## config.mk

```make
export PLATFORM = ihp-sg13g2
export DESIGN_NAME = multicycle_alu
export DESIGN_NICKNAME = d
export VERILOG_FILES = /design/src/rtl/multicycle_alu.sv
export SDC_FILE = /design/constraint.sdc
export NUM_CORES = 1
export LEC_CHECK = 0
export ABC_AREA = 0
export BUFFER_PORTS_ARGS = -buffer_cell sg13g2_buf_2
export CORE_MARGIN = 22
export CORE_UTILIZATION = 59
export CTS_CLUSTER_SIZE = 5
export DETAILED_ROUTE_END_ITERATION = 16
export PLACE_DENSITY = 0.89
export REMOVE_ABC_BUFFERS = 1
export SYNTH_ARGS = -nofsm -noshare
export SYNTH_HDL_FRONTEND = slang
export SYNTH_SLANG_ARGS = --single-unit
```

## constraint.sdc

```tcl
create_clock -name clk_i -period 6.5 [get_ports clk_i]
set_clock_uncertainty 0.05 [all_clocks]
set_input_delay 0.65 -clock clk_i [delete_from_list [all_inputs] [get_ports clk_i]]
set_output_delay 0.65 -clock clk_i [all_outputs]
set_load 0.03 [all_outputs]
```

## src/rtl/multicycle_alu.sv

```systemverilog
// Multicycle ALU: single-cycle logic/arith ops plus an iterative shift-add multiply.
// Results are registered at completion and held until the next completion.
module multicycle_alu #(
    parameter int unsigned WIDTH      = 32,
    parameter int unsigned MUL_CYCLES = WIDTH
) (
    input  logic             clk_i,
    input  logic             rst_i,
    input  logic             start_i,
    input  logic [3:0]       ctrl_i,
    input  logic [WIDTH-1:0] src1_i,
    input  logic [WIDTH-1:0] src2_i,
    output logic             busy_o,
    output logic             done_o,
    output logic [WIDTH-1:0] result_o,
    output logic             zero_o,
    output logic             invalid_o
);

    localparam int unsigned CntW = $clog2(MUL_CYCLES + 1);

    localparam logic [3:0] OpAnd = 4'h0;
    localparam logic [3:0] OpOr  = 4'h1;
    localparam logic [3:0] OpAdd = 4'h2;
    localparam logic [3:0] OpSub = 4'h6;
    localparam logic [3:0] OpSlt = 4'h7;
    localparam logic [3:0] OpMul = 4'hA;

    typedef enum logic [1:0] {StIdle, StMul, StDone} state_e;

    state_e            state_q, state_d;
    logic [CntW-1:0]   cnt_q, cnt_d;
    logic [WIDTH-1:0]  mcand_q, mcand_d;
    logic [WIDTH-1:0]  mplier_q, mplier_d;
    logic [WIDTH-1:0]  acc_q, acc_d;
    logic [WIDTH-1:0]  result_q, result_d;
    logic              zero_q, zero_d;
    logic              invalid_q, invalid_d;

    logic [WIDTH-1:0]  alu_res;
    logic              alu_valid;
    logic [WIDTH-1:0]  acc_step;
    logic              accept;

    always_comb begin
        alu_res   = '0;
        alu_valid = 1'b1;
        case (ctrl_i)
            OpAnd:   alu_res = src1_i & src2_i;
            OpOr:    alu_res = src1_i | src2_i;
            OpAdd:   alu_res = src1_i + src2_i;
            OpSub:   alu_res = src1_i - src2_i;
            OpSlt:   alu_res = {{(WIDTH-1){1'b0}}, ($signed(src1_i) < $signed(src2_i))};
            default: alu_valid = 1'b0;
        endcase
    end

    assign accept   = start_i && (state_q != StMul);
    assign acc_step = mplier_q[0] ? (acc_q + mcand_q) : acc_q;

    always_comb begin
        state_d   = state_q;
        cnt_d     = cnt_q;
        mcand_d   = mcand_q;
        mplier_d  = mplier_q;
        acc_d     = acc_q;
        result_d  = result_q;
        zero_d    = zero_q;
        invalid_d = invalid_q;
        unique case (state_q)
            StIdle, StDone: begin
                state_d = StIdle;
                if (accept) begin
                    if (ctrl_i == OpMul) begin
                        state_d  = StMul;
                        cnt_d    = '0;
                        acc_d    = '0;
                        mcand_d  = src1_i;
                        mplier_d = src2_i;
                    end else begin
                        state_d   = StDone;
                        result_d  = alu_res;
                        zero_d    = (alu_res == '0);
                        invalid_d = !alu_valid;
                    end
                end
            end
            StMul: begin
                acc_d    = acc_step;
                mcand_d  = mcand_q << 1;
                mplier_d = mplier_q >> 1;
                cnt_d    = cnt_q + CntW'(1);
                if (cnt_q == CntW'(MUL_CYCLES - 1)) begin
                    state_d   = StDone;
                    result_d  = acc_step;
                    zero_d    = (acc_step == '0);
                    invalid_d = 1'b0;
                end
            end
            default: state_d = StIdle;
        endcase
    end

    always_ff @(posedge clk_i or negedge rst_i) begin
        if (!rst_i) begin
            state_q   <= StIdle;
            cnt_q     <= '0;
            mcand_q   <= '0;
            mplier_q  <= '0;
            acc_q     <= '0;
            result_q  <= '0;
            zero_q    <= 1'b1;
            invalid_q <= 1'b0;
        end else begin
            state_q   <= state_d;
            cnt_q     <= cnt_d;
            mcand_q   <= mcand_d;
            mplier_q  <= mplier_d;
            acc_q     <= acc_d;
            result_q  <= result_d;
            zero_q    <= zero_d;
            invalid_q <= invalid_d;
        end
    end

    assign busy_o    = (state_q == StMul);
    assign done_o    = (state_q == StDone);
    assign result_o  = result_q;
    assign zero_o    = zero_q;
    assign invalid_o = invalid_q;

endmodule

```

Yosys cells after proc, flatten, opt, wreduce, memory -nomap -nowiden
Index checks and enable logic that the tools add are counted.

storage, ports and cells
  input bits = 71
  memories kept = 0
  output and inout bits = 36
  logic and storage cells = 70
  latch bits = 0
  flip-flop bits (word level) = 138
  memory bits (writable) = 0
  memory bits (read-only) = 0

cells by class
  div/mod/pow operators = 0
  multiply operators = 0
  equal/unequal tests = 13
  $add $sub $neg = 4
  bitwise logic cells = 2
  reduce and logical (&&, ||, !) cells = 11
  shift-type cells = 0
  order comparisons = 1
  muxes and demuxes = 31

operator list
  cell                                                                     number
  32-bit 2-to-1 mux                                                        10
  32-bit case mux with 2 select lines                                      4
  32-bit case mux with 5 select lines                                      1
  32-bit adder                                                             2
  32-bit logical NOT                                                       2
  32-bit AND                                                               1
  32-bit less-than comparator                                              1
  32-bit bitwise OR                                                        1
  32-bit subtractor                                                        1
  6-bit 2-to-1 mux                                                         2
  6-bit case mux with 2 select lines                                       1
  4-bit by 3-bit == test with 1-bit output, second input constant          2
  1-bit 2-to-1 mux                                                         7
  6-bit by 1-bit adder with 6-bit output, second input constant            1
  6-bit by 5-bit == test with 1-bit output, second input constant          1
  2-bit 2-to-1 mux                                                         3
  2-bit inequality test, second input constant                             3
  5-bit OR reduction                                                       1
  4-bit by 1-bit == test with 1-bit output, second input constant          1
  4-bit by 2-bit == test with 1-bit output, second input constant          1
  4-bit == test, second input constant                                     1
  4-bit logical NOT                                                        1
  2-bit by 1-bit inequality test with 1-bit output, second input constant  2
  1-bit case mux with 2 select lines                                       2
  other kinds (10)                                                         10

Logic depth before layout (Yosys ltp)
Gate-level depths: netlist of the first run.

  depth in word-level cells = 7
  depth in mapped cells = 26
  mapped depth without buffers = 17

Worst setup path before layout of the first run
Ideal clock, no wire load.

  path type = in2reg
  start = in src2_i[1]
  end = reg zero_q, in the netlist zero_o
  stages = 21
  path buffers = 4
  arrival = 3.122 ns
  setup time = 0.139 ns
  setup slack = 3.190 ns
  data required time = 6.311 ns
  cell sequence = buf_1 -> and2_1 -> buf_1 -> a221oi_1 -> or4_1 -> buf_2 -> nor2_1 -> a221oi_1 -> buf_1 -> nor4_1 -> o21ai_1 -> a221oi_1 -> xnor2_1 -> a22oi_1 -> inv_1 -> nor4_1 -> and4_1 -> and4_1 -> and4_2 -> and4_2 -> a221oi_1

between the ends
  longest elaborated chain between the ends = 6
  elaborated cells between the ends (all ways) = 10
  those cells by class = 2 x add/sub; 1 x order compare; 4 x mux; 2 x bitwise; 1 x reduce/logical

RTL lines
  element                                    RTL line  RTL
  start, declared                            12        input logic [WIDTH-1:0] src2_i,
  32-bit subtractor (tied with other cells)  52        OpSub: alu_res = src1_i - src2_i;
  32-bit case mux with 5 select lines *      48        case (ctrl_i)
  32-bit logical NOT *                       83        zero_d = (alu_res == '0);
  1-bit 2-to-1 mux *                         74        if (ctrl_i == OpMul) begin
  1-bit 2-to-1 mux *                         73        if (accept) begin
  1-bit case mux with 2 select lines *       70        unique case (state_q)
  end signal, assigned                       121       zero_q <= zero_d;
  end, declared                              37        logic zero_q, zero_d;

Mark *: on every way between the ends. The rest lies on a longest branch, timed or not. The select of a mux whose other input is x is not followed.
A chain may end at the register's enable or synchronous reset.

Worst setup path in the final report of the first run
  start = reg mcand_q[2]
  end = reg zero_q, in the netlist zero_o

between the ends
  longest elaborated chain between the ends = 5

RTL lines
  element                             RTL line  RTL
  start, declared                     33        logic [WIDTH-1:0] mcand_q, mcand_d;
  start signal, assigned              117       mcand_q <= mcand_d;
  32-bit adder                        59        assign acc_step = mplier_q[0] ? (acc_q + mcand_q) : acc_q;
  32-bit 2-to-1 mux                   59
  32-bit logical NOT                  96        zero_d = (acc_step == '0);
  1-bit 2-to-1 mux                    93        if (cnt_q == CntW'(MUL_CYCLES - 1)) begin
  1-bit case mux with 2 select lines  70

Every way passes these cells. The select of a mux whose other input is x is not followed.

==> results of run 1 <==
[worst min path at each step]
stage / startpoint / to / slack [ns] / depth (start not counted)
after CTS: mplier_q[12]$_DFFE_PN0P_ / mplier_q[11]$_DFFE_PN0P_ / 0.23 / 2
final: mplier_q[12]$_DFFE_PN0P_ / mplier_q[11]$_DFFE_PN0P_ / 0.23 / 2
after detailed placement: result_o[10]$_DFFE_PN0P_ / result_o[10]$_DFFE_PN0P_ / 0.23 / 2
after global routing: mplier_q[20]$_DFFE_PN0P_ / mplier_q[19]$_DFFE_PN0P_ / 0.24 / 2
after global placement: mplier_q[6]$_DFFE_PN0P_ / mplier_q[5]$_DFFE_PN0P_ / 0.22 / 2
after floorplan: mplier_q[31]$_DFFE_PN0P_ / mplier_q[30]$_DFFE_PN0P_ / 0.21 / 2
[through the flow]
step                       util  cell area [um^2]  setup TNS, ns  worst slack, ns
after floorplan               -             22800          -2.21            -1.27
final                     0.626             26500              0             2.66
after detailed placement  0.589             25000              0             2.55
after global routing      0.626             26500              0             2.37
after global placement    0.589             25000              0             2.64
after CTS                 0.626             26500              0             2.70
[cell type report]
cell class | instances | area [um^2]
clock buffers | 49 | 1500
clock inverters | 10 | 54.4
multi-input cells | 1602 | 15400
flip-flops and latches | 138 | 6760
fillers | 2209 | 15900
inverters | 104 | 577
repair buffers | 280 | 2220
[power by group through the flow]
| stage | Sequential (W) | Clock [W] | Combinational (W) |
|---|---|---|---|
| final | 0.00178 | 0.00106 | 0.00124 |
| after global routing | 0.00181 | 0.00110 | 0.00135 |
| after floorplan | 0.00175 | 0 | 0.000811 |
| after CTS | 0.00177 | 0.00106 | 0.00121 |
| after detailed placement | 0.00177 | 0 | 0.00118 |
| after global placement | 0.00176 | 0 | 0.00112 |
[sequential cells by signal, summed over array words and instances, names as in the netlist]
register	flops
acc_q	32
mcand_q	32
mplier_q	32
result_o	32
cnt_q	6
state_q	2
invalid_o	1
zero_o	1
[kinds of logic after synthesis]
kind of cell | Yosys count | synth area share
and+or+nand+nor | 848 | 0.284
AOI/OAI and AO/OA | 621 | 0.240
buffers and inverters | 371 | 0.132
DFF | 138 | 0.265
xor gates and xnor gates | 107 | 0.0608
muxes | 26 | 0.0187
[critical path, cell delays in order, from the launching register on]
cell	delay, ns
sg13g2_dfrbpq_1	0.28
sg13g2_nor2_1	0.09
sg13g2_nor4_2	0.22
sg13g2_or2_1	0.17
sg13g2_a221oi_1	0.18
sg13g2_o21ai_1	0.17
sg13g2_a22oi_1	0.17
sg13g2_a221oi_1	0.47
sg13g2_a221oi_1	0.27
sg13g2_a221oi_1	0.32
sg13g2_o21ai_1	0.12
sg13g2_nand2b_2	0.16
sg13g2_a21oi_1	0.10
sg13g2_a22oi_1	0.16
sg13g2_mux2_2	0.20
sg13g2_xor2_1	0.14
sg13g2_nor4_1	0.28
sg13g2_a221oi_1	0.13
[metal layers]
metal | track usage | up-vias | routed length (um)
Metal2 | 0.317 | 7298 | 28800
Metal4 | 0.0188 | 32 | 7380
Metal1 | - | 7387 | -
Metal3 | 0.185 | 1194 | 26300
Metal5 | 0 | - | 187
[cells in the final DEF (no fill, tap or decap), types with 6 or more instances in the layout]
master / instances
sg13g2_dfrbpq_1: 138
sg13g2_nand4_1: 26
sg13g2_inv_1: 108
sg13g2_nor2_1: 187
sg13g2_nand2b_1: 35
sg13g2_nor2b_1: 28
sg13g2_xor2_1: 40
sg13g2_a22oi_1: 42
sg13g2_nand3_1: 81
sg13g2_inv_2: 6
sg13g2_nand2_1: 284
sg13g2_or4_1: 8
sg13g2_nor3_1: 34
sg13g2_or3_1: 8
sg13g2_buf_1: 174
sg13g2_and2_1: 41
sg13g2_and4_1: 7
sg13g2_a21o_1: 41
sg13g2_buf_16: 16
sg13g2_nor4_1: 29
sg13g2_mux2_1: 23
sg13g2_a21oi_1: 167
sg13g2_xnor2_1: 67
sg13g2_o21ai_1: 320
sg13g2_nand3b_1: 16
sg13g2_buf_8: 33
sg13g2_and3_1: 19
sg13g2_buf_2: 106
sg13g2_or2_1: 33
sg13g2_a221oi_1: 49
==> run_results.csv, run 1 <==
group,metric,value,unit
run_status,run_status,"finished with violations",
run_status,violations,"max-fanout violations",
detailed_routing,detail_route.wl_per_cell,28.7,um
detailed_routing,drt-vias-per-instance,7.29,
synth,ys.flop_type,"sg13g2_dfrbpq_1",
timing,finalMaxSlewViolations,0,
synth,post-synth-top-area-fraction,0.265,
synth,syn-cell-area,0.0256,mm^2
clocking,clockBufferDepth,3,
timing,achievable-frequency,0.261,GHz
synth,post_synth_most_frequent_cells,"320 x sg13g2_o21ai_1, 284 x sg13g2_nand2_1, 188 x sg13g2_buf_1, 187 x sg13g2_nor2_1, 167 x sg13g2_a21oi_1",
clocking,cts_tree,"done",
pwr,p_switching,0.00132,W
critical_path,critical_path_arrival,4.02,ns
pwr,clock_power_share,0.260,
clocking,post_cts.repair.setup_buffers,0,
critical_path,timing.rr.end,"zero_o$_DFFE_PN1P_",
timing,period_share,0.591,
critical_path,critPathLaunchType,"flip-flop",
die,floorplan.die.height,252,um
timing,number_of_max_fanout_violations_in_the_final_report,1,
pwr,total_leakage_power,1150,nW
critical_path,critPathLaunch,"mcand_q[2]$_DFFE_PN0P_",
synth,yosysWarnings,1,
clocking,clk_root_buffer_cell,"sg13g2_buf_8",
pwr,power.share.switching,0.323,
die,placementRows,54,
timing,finalCriticalPeriod,3.84,ns
die,effective_utilization_at_floorplan,0.602,
timing,rsz0062_at_grt,"no",
detailed_routing,route.final.wire_length,62700,um
critical_path,critPathRequiredTime,6.68,ns
pwr,relative_contribution_of_sequential_cells_to_total_power,0.437,
detailed_routing,first_iter_violations,1712,
critical_path,path_class,"reg2reg",
clocking,h-tree-depth,5,
global_routing,overall_routing_resource_usage,0.126,
pwr,vdd.ir_drop.worst,5.89,mV
global_routing,first_global_vias,14500,
synth,netlist.top_cell.by_area,"sg13g2_dfrbpq_1",
die,placeableCoreArea,0.0424,mm^2
die,die_footprint,0.0636,mm^2
critical_path,timing.reg2reg.worst_path_depth,17,
timing,final-hold-violation-count,0,
die,ios,107,
global_routing,grt_antenna_before_repair,0,
critical_path,crit_path_end,"zero_o$_DFFE_PN1P_",
timing,max_slew_margin,0.780,
placement,gp_routability_congestion,0.572,
detailed_routing,final_antenna_net_count,0,
clocking,cts_bufs_inserted,49,
clocking,number_of_resized_instances_in_the_post_cts_repair_step,0,
pwr,cell_internal_pwr,0.00276,W
synth,syn_area_per_cell,12.1,um^2
synth,ys_ff_latch,138,
critical_path,critical_path.max_fanout,8,
global_routing,grt_max_degree,17,
layout,n_antenna_cell,0,
placement,io_buffer_count,106,
synth,synth.most_common_cell,"sg13g2_o21ai_1",
critical_path,reg2reg_from,"mcand_q[2]$_DFFE_PN0P_",
timing,worst_pin_slew,0.552,ns
layout,final_layout_size_suffix_gt1_frac,0.0815,
global_routing,grt_pass1_wl,97000,um
flow_run,drv.max_cap_violation_count,0,
synth,ys_types,40,
synth,postSynthCellCount,2111,
clocking,insertion_delay,0.37,ns
detailed_routing,route.detailed.drc,0,
placement,detailedPlacementHpwl,49200,um
clocking,path_clk_slew,0.03,ns
hold_path,min_path_type,"reg2reg",
die,tap-cell-count,0,
clocking,number_of_buffers_inserted_by_hold_repair_at_cts,0,
clocking,clock_sink_count,138,
synth,share_of_the_yosys_chip_area_belonging_to_registers,0.265,
die,die_x,252,um
layout,layout.nets,2246,
pwr,power.density,154,mW/mm^2
critical_path,critPathCaptureType,"flip-flop",
timing,final_number_of_setup_violating_endpoints,0,
critical_path,timing.reg2reg.setup_slack,2.66,ns
placement,placed_cells,2124,
global_routing,grt_overflow_total,0,
pwr,power.total,0.00408,W
synth,synth_top_cells_by_area,"sg13g2_dfrbpq_1 26%, sg13g2_o21ai_1 11%, sg13g2_nand2_1 8.1%",
layout,finalNonFillerCells,2183,
timing,hold_ws,0.230,ns
layout,area_growth_syn_to_layout,3.83,%
detailed_routing,via_count,15900,
pwr,power.share.combinational,0.303,
detailed_routing,detail_route.first_pass.iterations,6,
No activity file was read; power rests on OpenSTA's default activity.
==> inputs of run 2 (changes only) <==
--- a/config.mk
+++ b/config.mk
@@ -5,10 +5,10 @@
 export SDC_FILE = /design/constraint.sdc
 export NUM_CORES = 1
 export LEC_CHECK = 0
-export ABC_AREA = 0
+export ABC_AREA = 1
 export BUFFER_PORTS_ARGS = -buffer_cell sg13g2_buf_2
 export CORE_MARGIN = 22
-export CORE_UTILIZATION = 59
+export CORE_UTILIZATION = 56
 export CTS_CLUSTER_SIZE = 5
 export DETAILED_ROUTE_END_ITERATION = 16
 export PLACE_DENSITY = 0.89
==> constraint.sdc (replaced) <==
create_clock -name clk_i -period 3.1 [get_ports clk_i]
set_clock_uncertainty 0.05 [all_clocks]
set_input_delay 0.31 -clock clk_i [delete_from_list [all_inputs] [get_ports clk_i]]
set_output_delay 0.31 -clock clk_i [all_outputs]
set_load 0.03 [all_outputs]
==> run_results.csv, run 2 <==
group,metric,value,unit
critical_path,path_class,"reg2reg",
pwr,power.share.switching,0.292,
layout,multi_input_comb_area,0.0120,mm^2
synth,post-synth-top-area-fraction,0.332,
clocking,h-tree-depth,5,
timing,finalCriticalPeriod,3.37,ns
die,placeableCoreArea,0.0360,mm^2
timing,worst_pin_slew,0.287,ns
timing,number_of_max_fanout_violations_in_the_final_report,1,
synth,ys.flop_type,"sg13g2_dfrbpq_1",
pwr,power.total,0.00785,W
global_routing,first_global_vias,12700,
clocking,clock_sink_count,138,
die,placementRows,50,
critical_path,cp_max_delay_cell,"sg13g2_dfrbpq_1",
global_routing,grt_antenna_before_repair,0,
critical_path,timing.critical_path.mode_cell,"sg13g2_nand2_2",
pwr,power.density,313,mW/mm^2
pwr,total_leakage_power,854,nW
run_status,violations,"max-fanout violations, negative setup slack",
flow_run,drv.max_cap_violation_count,0,
detailed_routing,route.detailed.drc,0,
global_routing,overall_routing_resource_usage,0.118,
layout,n_antenna_cell,0,
critical_path,critPathLaunchType,"flip-flop",
synth,syn-cell-area,0.0204,mm^2
synth,ys_types,33,
timing,finalMaxSlewViolations,0,
run_status,run_status,"finished with violations",
detailed_routing,final_antenna_net_count,0,
synth,yosysWarnings,1,
die,floorplan.die.height,235,um
timing,rsz0062_at_grt,"yes",
placement,gp_routability_congestion,0.535,
placement,detailedPlacementHpwl,38500,um
detailed_routing,detail_route.first_pass.iterations,5,
critical_path,critPathRequiredTime,3.30,ns
die,die_x,235,um
detailed_routing,detail_route.wl_per_cell,23.0,um
critical_path,crit_path_max_incr_delay,0.18,ns
detailed_routing,route.final.wire_length,51000,um
die,tap-cell-count,0,
timing,final-hold-violation-count,0,
synth,share_of_the_yosys_chip_area_belonging_to_registers,0.332,
layout,layout.cells.most_common_list,"377 x sg13g2_nand2_1, 326 x sg13g2_buf_1, 233 x sg13g2_inv_1",
detailed_routing,drt-vias-per-instance,6.09,
clocking,clk_root_buffer_cell,"sg13g2_buf_8",
layout,count_of_filler_cells_inserted_in_the_layout,1747,
pwr,relative_contribution_of_sequential_cells_to_total_power,0.423,
clocking,path_clk_slew,0.03,ns
synth,postSynthCellCount,1776,
clocking,cts_tree,"done",
pwr,cell_internal_pwr,0.00556,W
layout,area.sequential,0.00676,mm^2
synth,syn_area_per_cell,11.5,um^2
timing,hold_ws,0.124,ns
timing,achievable-frequency,0.297,GHz
timing,final_critical_path_setup_slack,-0.265,ns
timing,final.setup.tns,-2.21,ns
die,ios,107,
detailed_routing,first_iter_violations,1002,
pwr,p_switching,0.00229,W
pwr,vdd.ir_drop.worst,8.09,mV
pwr,power.share.combinational,0.293,
global_routing,grt_pass1_wl,78200,um
layout,final_common_cell,"sg13g2_nand2_1",
layout,post-route-util,0.695,
layout,layout.nets,2281,
synth,synth.most_common_cell,"sg13g2_nand2_1",
global_routing,grt_overflow_total,0,
clocking,insertion_delay,0.38,ns
layout,final_layout_size_suffix_gt1_frac,0.152,
placement,io_buffer_count,106,
clocking,cts_bufs_inserted,49,
critical_path,critPathCaptureType,"flip-flop",
synth,post_synth_most_frequent_cells,"395 x sg13g2_nand2_1, 223 x sg13g2_inv_1, 212 x sg13g2_o21ai_1, 175 x sg13g2_nor2_1, 138 x sg13g2_dfrbpq_1",
pwr,clock_power_share,0.284,
hold_path,min_path_type,"in2reg",
die,effective_utilization_at_floorplan,0.565,
synth,synth_top_cells_by_area,"sg13g2_dfrbpq_1 33%, sg13g2_nand2_1 14%, sg13g2_o21ai_1 9.4%",
clocking,clockBufferDepth,3,
synth,netlist.top_cell.by_area,"sg13g2_dfrbpq_1",
timing,period_share,1.09,
timing,final_number_of_setup_violating_endpoints,12,
synth,ys_ff_latch,138,
layout,area_growth_syn_to_layout,23.0,%
global_routing,grt_max_degree,17,
critical_path,critical_path_arrival,3.57,ns
die,die_footprint,0.0551,mm^2
detailed_routing,via_count,13500,
critical_path,critical_path.max_fanout,2,
timing,max_slew_margin,0.886,
run 2: repair_timing:
action	in CTS	in global routing
pin swaps	8	20
setup endpoints to repair	9	19
hold buffers	0	0
setup buffers	14	37
resized for setup	7	42
hold endpoints to repair	0	0
cloned	0	0
run 2: logic make-up (layout without fill, tap and decap cells):
logic type                count (synthesis)  after routing  synth area share
and+or+nand+nor                         918            918             0.372
AOI/OAI and AO/OA                       401            401             0.188
buffers and inverters                   290            732            0.0876
DFF                                     138            138             0.332
xor gates and xnor gates                 27             27            0.0192
muxes                                     2              2           0.00178
run 2: layer usage:
metal | vias up | GRT usage | wire [um]
Metal4 | 15 | 0.00928 | 4520
Metal1 | 6680 | - | -
Metal5 | - | 0 | 97
Metal3 | 754 | 0.185 | 21700
Metal2 | 6055 | 0.292 | 24700
run 2: worst max-delay path, delay by kind of cell (launching register included):
kind | cells | cell delay [ns]
compound gates | 1 | 0.08
xor+xnor | 2 | 0.25
buf+inv | 4 | 0.37
flops | 1 | 0.18
simple gates | 30 | 2.32
run 2: per-stage QoR:
| step | cells | instance area [um^2] | setup slack [ns] |
|---|---|---|---|
| 2_1_floorplan | 1713 | 19800 | -4.93 |
| 3_3_place_gp | 2113 | 22900 | -0.252 |
| 3_5_place_dp | 2113 | 22900 | -0.335 |
| 4_1_cts | 2186 | 24600 | -0.184 |
| 5_1_grt | 2218 | 25000 | -0.569 |
| 6_report | 2218 | 25000 | -0.265 |
run 2: area by class of cell:
type                       instances  share of cell area
sequential                       138               0.270
clock buffer                      49              0.0601
clock inverter                    10             0.00217
multi-input combinational       1348               0.479
inverter                         227              0.0496
timing repair buffer             446               0.139
run 2: path summary, 6_finish.rpt:
kind,from,to,slack [ns],cells past startpoint
worst max-delay path,mcand_q[1]$_DFFE_PN0P_,zero_o$_DFFE_PN1P_,-0.27,37
worst min-delay path,src2_i[31],mplier_q[31]$_DFFE_PN0P_,0.12,3
worst max register to register,mcand_q[1]$_DFFE_PN0P_,zero_o$_DFFE_PN1P_,-0.27,37
worst min register to register,mplier_q[7]$_DFFE_PN0P_,mplier_q[7]$_DFFE_PN0P_,0.24,2
max in group asynchronous,rst_i,mcand_q[15]$_DFFE_PN0P_,2.00,5
min in group asynchronous,rst_i,acc_q[31]$_DFFE_PN0P_,0.13,1
run 2: power groups by stage:
stage | Sequential (W) | Clock, W | Combinational [W]
6_report | 0.00332 | 0.00223 | 0.00230
3_5_place_dp | 0.00333 | 0 | 0.00208
5_1_grt | 0.00336 | 0.00232 | 0.00252
4_1_cts | 0.00331 | 0.00223 | 0.00216
3_3_place_gp | 0.00331 | 0 | 0.00198
2_1_floorplan | 0.00335 | 0 | 0.00138
==> inputs of run 3 (changes only) <==
--- a/config.mk
+++ b/config.mk
@@ -6,12 +6,12 @@
 export NUM_CORES = 1
 export LEC_CHECK = 0
 export ABC_AREA = 1
-export BUFFER_PORTS_ARGS = -buffer_cell sg13g2_buf_2
 export CORE_MARGIN = 22
-export CORE_UTILIZATION = 56
+export CORE_UTILIZATION = 45
 export CTS_CLUSTER_SIZE = 5
 export DETAILED_ROUTE_END_ITERATION = 16
-export PLACE_DENSITY = 0.89
+export DONT_BUFFER_PORTS = 1
+export PLACE_DENSITY = 0.73
 export REMOVE_ABC_BUFFERS = 1
 export SYNTH_ARGS = -nofsm -noshare
 export SYNTH_HDL_FRONTEND = slang
==> run_results.csv, run 3 (same netlist as run 2, synthesis figures left out) <==
group,metric,value,unit
critical_path,cp_max_delay_cell,"sg13g2_dfrbpq_2",
hold_path,min_path_type,"in2async",
clocking,clk_root_buffer_cell,"sg13g2_buf_8",
layout,n_antenna_cell,0,
run_status,violations,"max-fanout violations, negative setup slack",
critical_path,critical_path.max_fanout,3,
die,effective_utilization_at_floorplan,0.452,
detailed_routing,detail_route.wl_per_cell,23.0,um
clocking,cts_bufs_inserted,49,
global_routing,grt_max_degree,139,
detailed_routing,first_iter_violations,655,
timing,finalMaxSlewViolations,0,
critical_path,timing.reg2reg.worst_path_depth,35,
die,tap-cell-count,0,
critical_path,critPathCaptureType,"flip-flop",
critical_path,crit_path_max_incr_delay,0.18,ns
global_routing,grt_antenna_before_repair,0,
placement,gp_routability_congestion,0.538,
timing,achievable-frequency,0.297,GHz
global_routing,grt_overflow_total,0,
placement,io_buffer_count,0,
timing,number_of_max_fanout_violations_in_the_final_report,1,
placement,placedInstanceArea,0.0218,mm^2
critical_path,critPathRequiredTime,3.31,ns
global_routing,grt_pass1_wl,74900,um
critical_path,reg2reg_from,"acc_q[1]$_DFFE_PN0P_",
pwr,power.share.combinational,0.270,
layout,final_common_cell,"sg13g2_nand2_1",
global_routing,first_global_vias,12000,
die,placementRows,56,
pwr,power.density,321,mW/mm^2
timing,final_critical_path_setup_slack,-0.263,ns
pwr,p_switching,0.00215,W
clocking,cts_tree,"done",
critical_path,timing.reg2reg.setup_slack,-0.26,ns
critical_path,timing.rr.end,"zero_o$_DFFE_PN1P_",
detailed_routing,route.detailed.drc,0,
layout,final_layout_size_suffix_gt1_frac,0.106,
clocking,insertion_delay,0.37,ns
timing,final-hold-violation-count,0,
clocking,clockBufferDepth,3,
timing,worst_pin_slew,0.377,ns
timing,period_share,1.08,
die,die_footprint,0.0659,mm^2
timing,final.setup.tns,-1.81,ns
layout,layout.cells.most_common_list,"380 x sg13g2_nand2_1, 313 x sg13g2_buf_1, 233 x sg13g2_inv_1",
critical_path,path_class,"reg2reg",
critical_path,critPathLaunch,"acc_q[1]$_DFFE_PN0P_",
pwr,total_leakage_power,1420,nW
pwr,cell_internal_pwr,0.00552,W
timing,finalCriticalPeriod,3.36,ns
clocking,h-tree-depth,5,
critical_path,timing.critical_path.mode_cell,"sg13g2_nand2_2",
pwr,clock_power_share,0.290,
detailed_routing,detail_route.first_pass.iterations,5,
die,placeableCoreArea,0.0450,mm^2
critical_path,critPathLaunchType,"flip-flop",
layout,layout.nets,2163,
detailed_routing,drt-vias-per-instance,5.90,
run_status,run_status,"finished with violations",
detailed_routing,via_count,12400,
detailed_routing,route.final.wire_length,48200,um
pwr,vdd.ir_drop.worst,9.00,mV
pwr,relative_contribution_of_sequential_cells_to_total_power,0.440,
critical_path,critical_path_arrival,3.57,ns
timing,rsz0062_at_grt,"yes",
die,floorplan.die.height,257,um
flow_run,drv.max_cap_violation_count,0,
timing,max_slew_margin,0.850,
clocking,clock_sink_count,138,
placement,detailedPlacementHpwl,37100,um
layout,fin_area,0.0239,mm^2
timing,final_number_of_setup_violating_endpoints,12,
clocking,path_clk_slew,0.03,ns
die,ios,107,
global_routing,overall_routing_resource_usage,0.0949,
detailed_routing,final_antenna_net_count,0,
die,die_x,257,um
layout,area_growth_syn_to_layout,17.6,%
pwr,power.share.switching,0.280,
[run 3: cell types whose count changed in the layout (fill, tap and decap cells not counted), sizes merged]
cell         previous run  this run
buf                   495       375
dlygate4sd3             0         2
[run 3: per-stage QoR]
step / setup slack, ns / hold slack, ns / util / power [W] / instances
after global placement: -0.296 / 0.226 / 0.485 / 0.00522 / 1985
after CTS: -0.134 / 0.00694 / 0.524 / 0.00758 / 2065
after global routing: -0.546 / 0.00577 / 0.532 / 0.00807 / 2100
after detailed placement: -0.383 / 0.230 / 0.485 / 0.00529 / 1985
after floorplan: -4.93 / 0.215 / - / 0.00473 / 1713
final: -0.263 / 0.00461 / 0.532 / 0.00767 / 2100
[run 3: metal layers]
metal	wire, um	vias up	track usage
Metal1	-	6432	-
Metal4	1880	8	0.00200
Metal3	22500	371	0.162
Metal2	23700	5582	0.222
Metal5	84	-	0
[run 3: final cells by class]
cell class | count | area (um^2)
Multi-Input combinational cell | 1348 | 11900
Fill cell | 2737 | 21100
Timing Repair Buffer | 328 | 2430
Inverter | 227 | 1240
Clock buffer | 49 | 1500
Clock inverter | 10 | 54.4
Sequential cell | 138 | 6760
[run 3: worst max path at each step]
| stage | to | slack (ns) | depth (start not counted) |
|---|---|---|---|
| 2_1_floorplan | cnt_q[0]$_DFFE_PN0P_ | -4.93 | 5 |
| 3_3_place_gp | zero_o$_DFFE_PN1P_ | -0.30 | 51 |
| 3_5_place_dp | zero_o$_DFFE_PN1P_ | -0.38 | 51 |
| 4_1_cts | zero_o$_DFFE_PN1P_ | -0.13 | 41 |
| 5_1_grt | zero_o$_DFFE_PN1P_ | -0.55 | 40 |
| 6_report | zero_o$_DFFE_PN1P_ | -0.26 | 35 |
[run 3: repair_timing]
item	CTS	global route
setup buffers	21	35
gates resized for setup	8	27
endpoints found under the setup margin	11	20
pin swaps	6	17
hold buffers	1	1
endpoints found under the hold margin	1	4
[run 3: power by group through the flow]
stage	clock, W	combinational [W]	sequential, W
3_3_place_gp	0	0.00184	0.00338
3_5_place_dp	0	0.00190	0.00339
2_1_floorplan	0	0.00138	0.00335
6_report	0.00223	0.00207	0.00338
4_1_cts	0.00224	0.00196	0.00338
5_1_grt	0.00233	0.00231	0.00342
[run 3: critical path: cells and delay by family (launching register included)]
kind	cells	cell delay (ns)
AND/OR/NAND/NOR	27	2.23
AO/OA/AOI/OAI	1	0.08
buffers and inverters	5	0.49
flip-flops	1	0.18
XOR/XNOR	2	0.20
